**src/rtl/multi_switch_edge_detect.sv**
```systemverilog
// multi_switch_edge_detect
//   Multi-channel front-panel switch conditioner. Each channel has a 2-FF
//   synchroniser, a counter debouncer, polarity normalisation, registered
//   press/release pulses and long-press detection with optional auto-repeat.
//
// Ports
//   clk               system clock
//   rst               asynchronous, active-high reset
//   sw                [N_CH] raw asynchronous switch inputs
//   sw_level          [N_CH] debounced logical level (1 = pressed)
//   pos_edge_pulse    [N_CH] one-cycle pulse on press
//   neg_edge_pulse    [N_CH] one-cycle pulse on release
//   either_edge_pulse [N_CH] pos | neg per channel
//   hold_pulse        [N_CH] one-cycle pulse on long-press / auto-repeat
//   any_pulse         OR of pos_edge_pulse | hold_pulse over all channels

module multi_switch_edge_detect_ch #(
    parameter int DEBOUNCE_CYCLES = 50000,
    parameter int ACTIVE_LOW      = 1,
    parameter int HOLD_CYCLES     = 25000000,
    parameter int REPEAT_CYCLES   = 5000000
) (
    input  logic clk,
    input  logic rst,
    input  logic sw,
    output logic level,
    output logic pos,
    output logic neg,
    output logic hold
);
    localparam int  DW       = $clog2(DEBOUNCE_CYCLES + 1);
    localparam int  HMAX     = (HOLD_CYCLES > REPEAT_CYCLES) ? HOLD_CYCLES : REPEAT_CYCLES;
    localparam int  HW       = (HMAX > 0) ? $clog2(HMAX + 1) : 1;
    localparam logic INACT   = (ACTIVE_LOW != 0);
    localparam logic [DW-1:0] DB_LAST   = DW'(DEBOUNCE_CYCLES - 1);
    localparam logic [HW-1:0] HOLD_LAST = HW'((HOLD_CYCLES > 0) ? HOLD_CYCLES - 1 : 0);
    localparam logic [HW-1:0] REP_LAST  = HW'((REPEAT_CYCLES > 0) ? REPEAT_CYCLES - 1 : 0);

    typedef enum logic [1:0] {IDLE, WAIT_HOLD, REPEAT} hold_state_t;

    logic          sync1, sync2;
    logic          s;
    logic [DW-1:0] db_cnt;
    logic          deb_done, press_evt, release_evt;

    hold_state_t   state, state_n;
    logic [HW-1:0] hcnt, hcnt_n;
    logic          hold_n;

    // Normalised level: 1 = pressed regardless of board polarity.
    assign s           = sync2 ^ INACT;
    assign deb_done    = (s != level) && (db_cnt == DB_LAST);
    assign press_evt   = deb_done & s;
    assign release_evt = deb_done & ~s;

    // Synchroniser resets to the released raw level so reset release
    // never looks like an edge.
    always_ff @(posedge clk or posedge rst) begin
        if (rst) begin
            sync1  <= INACT;
            sync2  <= INACT;
            level  <= 1'b0;
            db_cnt <= '0;
            pos    <= 1'b0;
            neg    <= 1'b0;
        end else begin
            sync1 <= sw;
            sync2 <= sync1;
            pos   <= press_evt;
            neg   <= release_evt;
            if (s == level) begin
                db_cnt <= '0;
            end else if (deb_done) begin
                level  <= s;
                db_cnt <= '0;
            end else begin
                db_cnt <= db_cnt + 1'b1;
            end
        end
    end

    always_ff @(posedge clk or posedge rst) begin
        if (rst) begin
            state <= IDLE;
            hcnt  <= '0;
            hold  <= 1'b0;
        end else begin
            state <= state_n;
            hcnt  <= hcnt_n;
            hold  <= hold_n;
        end
    end

    // The FSM advances on the same edge that updates level, so hcnt == k
    // in the k-th cycle after pos; a pulse is registered when hcnt reaches
    // the last count, landing exactly HOLD_CYCLES after pos.
    always_comb begin
        state_n = state;
        hcnt_n  = hcnt;
        hold_n  = 1'b0;
        if (HOLD_CYCLES == 0) begin
            state_n = IDLE;
            hcnt_n  = '0;
        end else if (release_evt) begin
            // release wins over a coincident hold expiry
            state_n = IDLE;
            hcnt_n  = '0;
        end else begin
            case (state)
                IDLE: begin
                    if (press_evt) begin
                        state_n = WAIT_HOLD;
                        hcnt_n  = '0;
                    end
                end
                WAIT_HOLD: begin
                    if (hcnt == HOLD_LAST) begin
                        hold_n  = 1'b1;
                        hcnt_n  = '0;
                        state_n = REPEAT;
                    end else begin
                        hcnt_n = hcnt + 1'b1;
                    end
                end
                REPEAT: begin
                    // With no repeat period this state just parks until release.
                    if (REPEAT_CYCLES != 0) begin
                        if (hcnt == REP_LAST) begin
                            hold_n = 1'b1;
                            hcnt_n = '0;
                        end else begin
                            hcnt_n = hcnt + 1'b1;
                        end
                    end
                end
                default: begin
                    state_n = IDLE;
                    hcnt_n  = '0;
                end
            endcase
        end
    end
endmodule

module multi_switch_edge_detect #(
    parameter int N_CH            = 4,
    parameter int DEBOUNCE_CYCLES = 50000,
    parameter int ACTIVE_LOW      = 1,
    parameter int HOLD_CYCLES     = 25000000,
    parameter int REPEAT_CYCLES   = 5000000
) (
    input  logic            clk,
    input  logic            rst,
    input  logic [N_CH-1:0] sw,
    output logic [N_CH-1:0] sw_level,
    output logic [N_CH-1:0] pos_edge_pulse,
    output logic [N_CH-1:0] neg_edge_pulse,
    output logic [N_CH-1:0] either_edge_pulse,
    output logic [N_CH-1:0] hold_pulse,
    output logic            any_pulse
);
    for (genvar g = 0; g < N_CH; g++) begin : g_ch
        multi_switch_edge_detect_ch #(
            .DEBOUNCE_CYCLES(DEBOUNCE_CYCLES),
            .ACTIVE_LOW     (ACTIVE_LOW),
            .HOLD_CYCLES    (HOLD_CYCLES),
            .REPEAT_CYCLES  (REPEAT_CYCLES)
        ) u_ch (
            .clk  (clk),
            .rst  (rst),
            .sw   (sw[g]),
            .level(sw_level[g]),
            .pos  (pos_edge_pulse[g]),
            .neg  (neg_edge_pulse[g]),
            .hold (hold_pulse[g])
        );
    end

    assign either_edge_pulse = pos_edge_pulse | neg_edge_pulse;
    assign any_pulse         = |(pos_edge_pulse | hold_pulse);
endmodule

```
**config.mk**
```make
export PLATFORM = ihp-sg13g2
export DESIGN_NAME = multi_switch_edge_detect
export DESIGN_NICKNAME = d
export VERILOG_FILES = /design/src/rtl/multi_switch_edge_detect.sv
export SDC_FILE = /design/constraint.sdc
export NUM_CORES = 1
export LEC_CHECK = 0
export ABC_AREA = 1
export BUFFER_PORTS_ARGS = -buffer_cell sg13g2_buf_2
export CORE_MARGIN = 20
export CORE_UTILIZATION = 30
export CTS_CLUSTER_SIZE = 4
export DETAILED_ROUTE_END_ITERATION = 7
export PLACE_DENSITY = 0.57
export SLEW_MARGIN = 10
export SYNTH_ARGS = -nofsm -noshare
export SYNTH_HDL_FRONTEND = slang
export SYNTH_SLANG_ARGS = --single-unit
```
**constraint.sdc**
```tcl
create_clock -name clk -period 3.6 [get_ports clk]
set_clock_uncertainty 0.1 [all_clocks]
set_input_delay 0.18 -clock clk [delete_from_list [all_inputs] [get_ports clk]]
set_output_delay 0.18 -clock clk [all_outputs]
set_load 0.02 [all_outputs]
```
-- Word level (Yosys, flattened, before mapping)
Index checks and enable logic that the tools add are counted.
- $mul: 0
- magnitude comparators: 0
- bitwise operators: 18
- reductions and logical operators: 17
- add/sub/neg operators: 8
- muxes and demuxes: 60
- divide/modulo/power cells: 0
- shifts and indexed selects: 0
- eq/ne operators: 40
- operators with widths (operator ; number):
    25-bit two-way mux ; 16
    25-bit case mux with 3 select lines ; 4
    16-bit two-way mux ; 8
    25-bit by 1-bit adder with 25-bit output, second input constant ; 4
    25-bit by 23-bit == test with 1-bit output, second input constant ; 4
    25-bit == test, second input constant ; 4
    16-bit by 1-bit adder with 16-bit output, second input constant ; 4
    16-bit == test, second input constant ; 4
    2-bit two-way mux ; 12
    3-bit by 1-bit inequality test with 1-bit output, second input constant ; 8
    2-bit case mux with 3 select lines ; 4
    1-bit two-way mux ; 12
    3-bit AND reduction ; 4
    1-bit AND ; 8
    2-bit by 1-bit == test with 1-bit output, second input constant ; 4
    2-bit == test, second input constant ; 4
    2-bit zero test ; 4
    2-bit by 1-bit inequality test with 1-bit output, second input constant ; 4
    1-bit NOT ; 8
    4-bit bitwise OR ; 2
    1-bit case mux with 2 select lines ; 4
    2-bit AND reduction ; 4
    1-bit == test ; 4
    1-bit logical AND ; 4
    other kinds (2) ; 5
- memories kept: 0
- output and inout port bits: 21
- bits in latches: 0
- logic and storage cells: 179
- bits in read-only memories: 0
- register bits: 196
- RAM bits: 0

-- Longest topological paths before layout
Gate-level depths: netlist of the first run.
- depth in word-level cells: 7
- gate-level depth with buffers: 14
- depth with buffers taken out: 13

-- Hierarchy
Synthesis of the first run repeated with hierarchy kept, for this count alone.
- cell total of the unflattened synthesis: 1110
- area, all modules: 17233.1 um^2
- by module, submodules not included (module ; sequential area each (um^2) ; cells an instance ; area an instance (um^2) ; instances):
    multi_switch_edge_detect_ch at g_ch[0].u_ch ... ; 2400.5 ; 267 ; 4238.4 ; 3
    multi_switch_edge_detect_ch at g_ch[3].u_ch ; 2400.5 ; 291 ; 4349.1 ; 1
    multi_switch_edge_detect ; 0.0 ; 18 ; 168.7 ; 1

-- Worst setup path after synthesis of the first run
OpenSTA, ideal clock, no wires.
- path type: register -> register
- start: reg g_ch[3].u_ch.db_cnt[0]
- end: reg g_ch[3].u_ch.hcnt[24]
- period minus slack after synthesis: 1430 ps
- cell stages (with the launch flop): 12
- arrival: 1205 ps
- path slack: 2170 ps
- path buffers: 1
- setup time: 125 ps
- data required time: 3375 ps
- cells stage by stage: dfrbpq_1 nand2_2 nor3_2 nand4_1 buf_4 nand2_2 nand3_1 nor2_2 nand3_1 inv_1 nor2_1 nor3_2
- cells in the longest elaborated chain, start to end: 4
- elaborated cells on any way between the ends: 6
- classes of those cells: eq/ne (2); mux (1); bitwise (2); reduce/logical (1)
- ends and longest elaborated chain (what ; line ; text):
    start, declared ; 43 ; logic [DW-1:0] db_cnt;
    start signal, assigned ; 77 ; db_cnt <= db_cnt + 1'b1;
    16-bit == test * ; 52 ; assign deb_done = (s != level) && (db_cnt == DB_LAST);
    1-bit logical AND * ; 52 ;
    1-bit AND (on tied branches) ; 54, 53 ;
    3-bit by 1-bit inequality test with 1-bit output (no line) or 25-bit two-way mux (tied branches) ; - ;
    end signal, assigned ; 89 ; hcnt <= hcnt_n;
    end, declared ; 47 ; logic [HW-1:0] hcnt, hcnt_n;
Mark *: on every way between the ends. The rest lies on a longest branch, timed or not.
A chain may end at the register's enable or synchronous reset.

-- Worst setup path after layout of the first run
- start: reg g_ch[1].u_ch.level
- end: reg g_ch[1].u_ch.hcnt[23]
- cells in the longest elaborated chain, start to end: 4
- elaborated cells on any way between the ends: 6
- classes of those cells: eq/ne (2); mux (1); bitwise (2); reduce/logical (1)
- ends and longest elaborated chain (what ; line ; text):
    start, declared ; 26 ; output logic level,
    start signal, assigned ; 74 ; level <= s;
    1-bit inequality test * ; 52 ;
    1-bit logical AND * ; 52 ;
    1-bit AND (on tied branches) ; 54, 53 ;
    3-bit by 1-bit inequality test with 1-bit output (no line) or 25-bit two-way mux (tied branches) ; - ;
    end signal, assigned ; 89 ;
    end, declared ; 47 ;
Marked as above.

==> results of run 1 <==
cells by family (layout without fill, tap and decap cells):
family,after synthesis,in the layout,synth area share [%]
compound gates,60,60,3.25
xor+xnor,12,12,1.01
buf+inv,204,300,6.87
flops,196,196,55.8
simple gates,654,654,33.0
routing by layer:
metal / vias up / routed length (um)
Metal1: 3998 / -
Metal2: 3264 / 14600
Metal3: 69 / 11900
Metal4: 0 / 264
Metal5: - / 0
power groups by stage:
stage / clock network (mW) / registers [mW] / logic, mW
floorplan: 0 / 3.00 / 0.0341
global placement: 0 / 2.99 / 0.0561
detailed placement: 0 / 2.99 / 0.0565
CTS: 2.01 / 2.96 / 0.0602
global route: 2.11 / 2.96 / 0.0667
finish: 1.98 / 2.96 / 0.0580
area by class of cell:
cell class	count	area [um2]	area share (%)
Clock inverter	4	21.8	0.114
Multi-Input combinational cell	726	6420	33.6
Sequential cell	196	9600	50.2
Clock buffer	49	1500	7.87
Timing Repair Buffer	69	595	3.11
Inverter	178	982	5.13
how the worst max path moves through the flow:
stage / from / to / slack (ns) / cells after the start
3_5_place_dp: g_ch[1].u_ch.level / g_ch[1].u_ch.hcnt[23] / 1.63 / 11
5_1_grt: g_ch[1].u_ch.level / g_ch[1].u_ch.hcnt[12] / 1.44 / 13
2_1_floorplan: rst / g_ch[0].u_ch.db_cnt[0] / 1.42 / 1
3_3_place_gp: g_ch[1].u_ch.level / g_ch[1].u_ch.hcnt[23] / 1.70 / 11
4_1_cts: g_ch[1].u_ch.level / g_ch[1].u_ch.hcnt[20] / 1.63 / 11
6_report: g_ch[1].u_ch.level / g_ch[1].u_ch.hcnt[23] / 1.60 / 11
state kept, by name, summed over array words and instances, names as in the netlist:
name,flops
g_ch.u_ch.state,8
g_ch.u_ch.hcnt,100
g_ch.u_ch.pos,4
g_ch.u_ch.hold,4
g_ch.u_ch.level,4
g_ch.u_ch.neg,4
g_ch.u_ch.sync2,4
g_ch.u_ch.db_cnt,64
g_ch.u_ch.sync1,4
cell usage after synthesis (all sizes together):
library cell / count / share of area, %
a21o: 4 / 0.30
a21oi: 31 / 1.6
and2: 13 / 0.69
and3: 7 / 0.52
buf: 26 / 1.2
dfrbpq: 196 / 56
inv: 178 / 5.7
nand2: 112 / 4.9
nand2b: 11 / 0.61
nand3: 55 / 2.9
nand3b: 3 / 0.22
nand4: 26 / 1.6
nor2: 217 / 9.4
nor2b: 20 / 1.2
nor3: 166 / 9.3
nor4: 20 / 1.5
o21ai: 25 / 1.3
or2: 4 / 0.21
xnor2: 7 / 0.59
xor2: 5 / 0.42
repair_timing:
item,CTS,global route
hold buffers,5,0
hold endpoints to repair,6,0
endpoints found under the setup margin,0,0
==> metrics.txt, run 1 <==
outcome finished, violations left; failing checks fanout limit; row count slightly above 60; CP delay by family, top simple AND/OR/NAND/NOR gates; PD cells between 200 and 300 mW/mm2; worst slew pin tran 0.400 ns; number of global-route vias before repair 7764; placed insts 1164; Die Height 279 um; Slew Viols, Final 0; CP Data Arrival Time 2.15 ns; Hold Vio Cnt, Final 0; HP Start g_ch[1].u_ch.sync1; Synthesis Warnings 1; Metal2 usage 11.6%; r2r worst-path depth 11; placed wire-length estimate just over 20 mm; nets 1226; Slew Limit Headroom 84.1%; Worst Hold Depth 0; setup ws final between 1.5 and 2 ns; Post-Syn Nets around 1100; remaining antenna violation count 0; Ports 27; most frequent cells in the layout nor2_1, dfrbpq_1, inv_1; CTS tree done; drt first pass iters 4; utilization after layout between 30% and 40%; r2r startpoint g_ch[1].u_ch.level; GRT busiest layer Metal2; Buffers on Ports 26; DR iter-0 viols 236; worst r2r dst g_ch[1].u_ch.hcnt[23]; hold crit path type reg2reg; Post CTS Setup Buffer Count 0; cell mode on critical path inv_1; post-cts resize count 0; Tmin final 2.00 ns; TritonCTS Buffers 49; fin area 0.0191 mm2; crit-path cells xor2_1 -> inv_1 -> nor4_1 -> nand3_1 -> nand2_1 -> buf_1 -> inv_1 -> nor2_1 -> nand2_2 -> inv_1 -> nor3_1; reg2reg setup slack 1.60 ns; Final Cycle Share 55.4%; Crit Path Class reg2reg; ratio of cells with drive above 1 in the final layout ~10%; clock latency on the worst-skew pair between 0.3 and 0.4 ns; Post-Syn Area 0.0172 mm2; Clock Pin Slew Worst Setup and Hold Paths 0.03 ns; clock sink count 196; drc violations 0; Worst path slowest cell nand3_1; Final Hold Slack 0.0940 ns; die area 0.0781 mm2; crit start category register; Data required, critical path 3.75 ns; maximum number of pins on one net before global-route repair 17; net switching power around 0.7 mW; first-pass GRT wire length 45.2 mm; Layout area overhead 11.2%; Tap Count 0; RD Place Congestion 0.455; Total Wirelength 26.7 mm; gr ovfl total 0; Seq/Total Area, Yosys 55.8%; CP bufs+invs 4; commonest non-fill, non-tap cell in the layout nor2_1; Die Wd 279 um; Int Pwr roughly 4.3 mW; maximum vdd ir drop 4.75 mV; antenna fix cells 0; final setup vio count 0; post-placement cell area between 0.015 and 0.02 mm2; Switching Fraction 14.0%; Clk pwr share 39.5%; initial antenna violation count 0; pins over their fanout limit 1; Metal4 usage 0%; final-layout fill cell count between 3000 and 4000; # H-tree levels 5; dpl ws 1.63 ns; Logic pwr share 1.2%; Vias 7331; RSZ-0062 raised after global routing no; clk root buf buf_8; Sum Neg Setup Slack 0 ns; core area 0.0560 mm2; critical path endpoint category register; Leakage 2390 nW; Distinct cells, synth 29; Initial Util 30.7%; Critical Path Max Stage Delay 0.21 ns; Clock Path Buffers 3; Tot Pwr 5.00 mW; cells after synthesis 1126; Mean Syn Cell Area 15.3 um2; all-layer global routing usage 4.70%; Min-Delay Endpoint g_ch[1].u_ch.sync2; flop and latch count out of synthesis 196; WL per Instance 21.9 um; sequential fraction of design power 59.3%; DR vias/cell roughly 6; Metal3 Resource Use GR 7.57%; Post-Layout Cell Count 1222; fmax 501 MHz; max_cap viols 0; Crit Path Max Fanout 7
Note: power is estimated with default switching activity, not from simulation.
==> inputs of run 2 (changes only) <==
--- a/config.mk
+++ b/config.mk
@@ -5,7 +5,7 @@
 export SDC_FILE = /design/constraint.sdc
 export NUM_CORES = 1
 export LEC_CHECK = 0
-export ABC_AREA = 1
+export ABC_AREA = 0
 export BUFFER_PORTS_ARGS = -buffer_cell sg13g2_buf_2
 export CORE_MARGIN = 20
 export CORE_UTILIZATION = 30
==> constraint.sdc (replaced) <==
create_clock -name clk -period 1.8 [get_ports clk]
set_clock_uncertainty 0.1 [all_clocks]
set_input_delay 0.09 -clock clk [delete_from_list [all_inputs] [get_ports clk]]
set_output_delay 0.09 -clock clk [all_outputs]
set_load 0.02 [all_outputs]
==> metrics.txt, run 2 <==
clk root buf buf_8; largest family of logic cells by synthesized area simple AND/OR/NAND/NOR gates; Die Wd 292 um (+4.4%); initial antenna violation count 0 (unchanged); Leakage 2660 nW (+11%); Total Wirelength 29.5 mm (+10%); net switching power 1.43 mW (+100%); Metal4 WL 490 um (+86%); Worst Hold Depth 0 (unchanged); Post-Syn Nets 1160 (+2.5%); DR iter-0 viols 297 (+26%); Initial Util 30.8% (+0.095 points); Vias 7770 (+6.0%); fin area 0.0207 mm2 (+8.2%); Yosys top cell by area dfrbpq_1; Mean Syn Cell Area 16.5 um2 (+8.0%); Clock Path Buffers 3 (unchanged); count leader, synth dfrbpq_1; post-synthesis mux area share 0.191% (+0.19 points); Buffers on Ports 26 (unchanged); Int Pwr 8.60 mW (+100%); Critical Path Max Stage Delay 0.35 ns (+0.14 ns); number of global-route vias before repair 8076 (+4.0%); flop and latch count out of synthesis 196 (unchanged); worst r2r dst g_ch[2].u_ch.hcnt[5]; placed wire-length estimate 21.8 mm (+7.4%); max_cap viols 0 (unchanged); Final Cycle Share 94.2% (+39 points); cells after synthesis 1154 (+2.5%); Top reg by flops g_ch.u_ch.hcnt; hold crit path type reg2reg; Clk pwr share 39.6% (about the same); Seq/Total Area, Yosys 50.5% (-5.4 points); Metal2 Wirelength 15.6 mm (+6.7%); clock sink count 196 (unchanged); nets 1229 (+0.24%); Min-Delay Endpoint g_ch[0].u_ch.sync2; Logic pwr share 1.3% (about the same); setup ws final 0.104 ns (-1.50 ns); Worst path slowest cell nor4_1; most frequent cells in the layout dfrbpq_1, nor2_1, buf_1; maximum vdd ir drop 5.69 mV (+20%); Post-Syn Area 0.0190 mm2 (+11%); drc violations 0 (unchanged); Synthesis Warnings 1 (unchanged); Tmin final 1.70 ns (-0.300 ns); total length of routed Metal3 wires 13.4 mm (+13%); all-layer global routing usage 4.64% (-0.053 points); clock latency on the worst-skew pair 0.38 ns (about the same); fmax 590 MHz (+18%); Slew Viols, Final 0 (unchanged); max FFs per register 100 (unchanged); WL per Instance 24.0 um (+10%); Die Height 292 um (+4.4%); outcome finished, violations left; worst slew pin tran 0.379 ns (-0.0207 ns); Crit Path Class reg2reg; commonest non-fill, non-tap cell in the layout dfrbpq_1; post-placement cell area 0.0191 mm2 (+8.8%); Synth Flop Type dfrbpq_1; PD cells 485 mW/mm2 (+86%); Crit Path Max Fanout 6 (-1); # H-tree levels 5 (unchanged); critical path endpoint category register; first-pass GRT wire length 48.9 mm (+8.1%); gr ovfl total 0 (unchanged); remaining antenna violation count 0 (unchanged); r2r worst-path depth 7 (-4); r2r startpoint g_ch[2].u_ch.db_cnt[0]; simple logic cell fraction of the synthesized area 27.9% (-5.1 points); RD Place Congestion 0.467 (+2.5%); Slew Limit Headroom 84.9% (+0.83 points); crit start category register; top cells by count, synth dfrbpq_1, nor2_1, buf_1, nand2_1; DR vias/cell 6.34 (+5.7%); Sum Neg Setup Slack 0 ns (unchanged); pins over their fanout limit 1 (unchanged); drt first pass iters 4 (unchanged); sequential fraction of design power 59.2% (about the same); Tap Count 0 (unchanged); antenna fix cells 0 (unchanged); worst setup path start g_ch[2].u_ch.db_cnt[0]; CP bufs+invs 1 (-3); Hold Vio Cnt, Final 0 (unchanged); row count 65 (+4.8%); reg2reg setup slack 0.10 ns (-1.50 ns); Ports 27 (unchanged); Data required, critical path 1.94 ns (-1.81 ns); dpl ws 0.0966 ns (-1.54 ns); core area 0.0618 mm2 (+10%); Largest regs g_ch.u_ch.hcnt x100, g_ch.u_ch.db_cnt x64, g_ch.u_ch.state x8; ratio of cells with drive above 1 in the final layout 8.16% (-2.1 points); HP Start g_ch[0].u_ch.sync1; final setup vio count 0 (unchanged); post-synth top area share 50.5% (-5.4 points); CTS tree done; crit-path cells nand4_1 -> nor4_1 -> a21o_1 -> buf_1 -> nand3_1 -> xor2_1 -> nor2_1; CP delay by family, top simple AND/OR/NAND/NOR gates; CP Data Arrival Time 1.84 ns (-0.31 ns); Switching Fraction 14.2% (+0.24 points); Compound-Gate Fraction of Synth Area 5.59% (+2.3 points); die area 0.0852 mm2 (+9.1%); Clock Pin Slew Worst Setup and Hold Paths 0.03 ns (about the same); XOR/XNOR share of the synthesized area 9.92% (+8.9 points); Layout area overhead 8.74%; failing checks fanout limit; maximum number of pins on one net before global-route repair 17 (unchanged); RSZ-0062 raised after global routing no; Distinct cells, synth 34 (+17%); TritonCTS Buffers 49 (unchanged); synth top area cells dfrbpq_1, nor2_1, xnor2_1, xor2_1, nand4_1
run 2: worst max path at each step:
stage	end	cells after the start
2_1_floorplan	g_ch[0].u_ch.hcnt[11]	9
3_3_place_gp	g_ch[2].u_ch.hcnt[20]	8
3_5_place_dp	g_ch[0].u_ch.hcnt[24]	7
4_1_cts	g_ch[0].u_ch.hcnt[21]	7
5_1_grt	g_ch[1].u_ch.hcnt[18]	7
6_report	g_ch[2].u_ch.hcnt[5]	7
run 2: cells by family (layout without fill, tap and decap cells):
kind of cell | Yosys count | in the layout
AO/OA/AOI/OAI | 111 | 111
XOR/XNOR | 130 | 130
buffers and inverters | 146 | 217
flip-flops | 196 | 196
multiplexers | 2 | 2
AND/OR/NAND/NOR | 569 | 569
run 2: power groups by stage:
stage	Combinational, mW	Sequential [mW]	Clock [mW]
4_1_cts	0.131	5.94	4.05
5_1_grt	0.144	5.94	4.24
3_5_place_dp	0.124	5.99	0
3_3_place_gp	0.123	5.99	0
2_1_floorplan	0.0791	5.99	0
6_report	0.126	5.94	3.97
run 2: metrics by stage:
step           hold WS [ns]  total power [mW]  cells  utilization, %
3_3_place_gp         0.0846              6.11   1165            30.8
6_report             0.0871              10.0   1225            33.5
5_1_grt              0.0649              10.3   1225            33.5
3_5_place_dp         0.0842              6.11   1165            30.8
4_1_cts              0.0670              10.1   1223            33.4
2_1_floorplan        0.0408              6.07   1154               -
run 2: final cells by class:
type / count / area [um2]
Sequential cell: 196 / 9600
Multi-Input combinational cell: 812 / 8300
Fill cell: 4011 / 41100
Inverter: 43 / 240
Clock inverter: 4 / 21.8
Clock buffer: 49 / 1500
Timing Repair Buffer: 121 / 1030
run 2: layer usage:
metal   global-route usage (%)  share of wire, %  up-vias
Metal5                       0             0.071        -
Metal4                       0               1.7        2
Metal3                    7.87                45       96
Metal2                    11.0                53     3508
Metal1                       -                 -     4164
run 2: what timing repair did:
item,CTS,global route
hold endpoints to repair,10,0
setup endpoints to repair,0,18
hold buffers,5,0
setup buffers,0,2
gates resized for setup,0,1
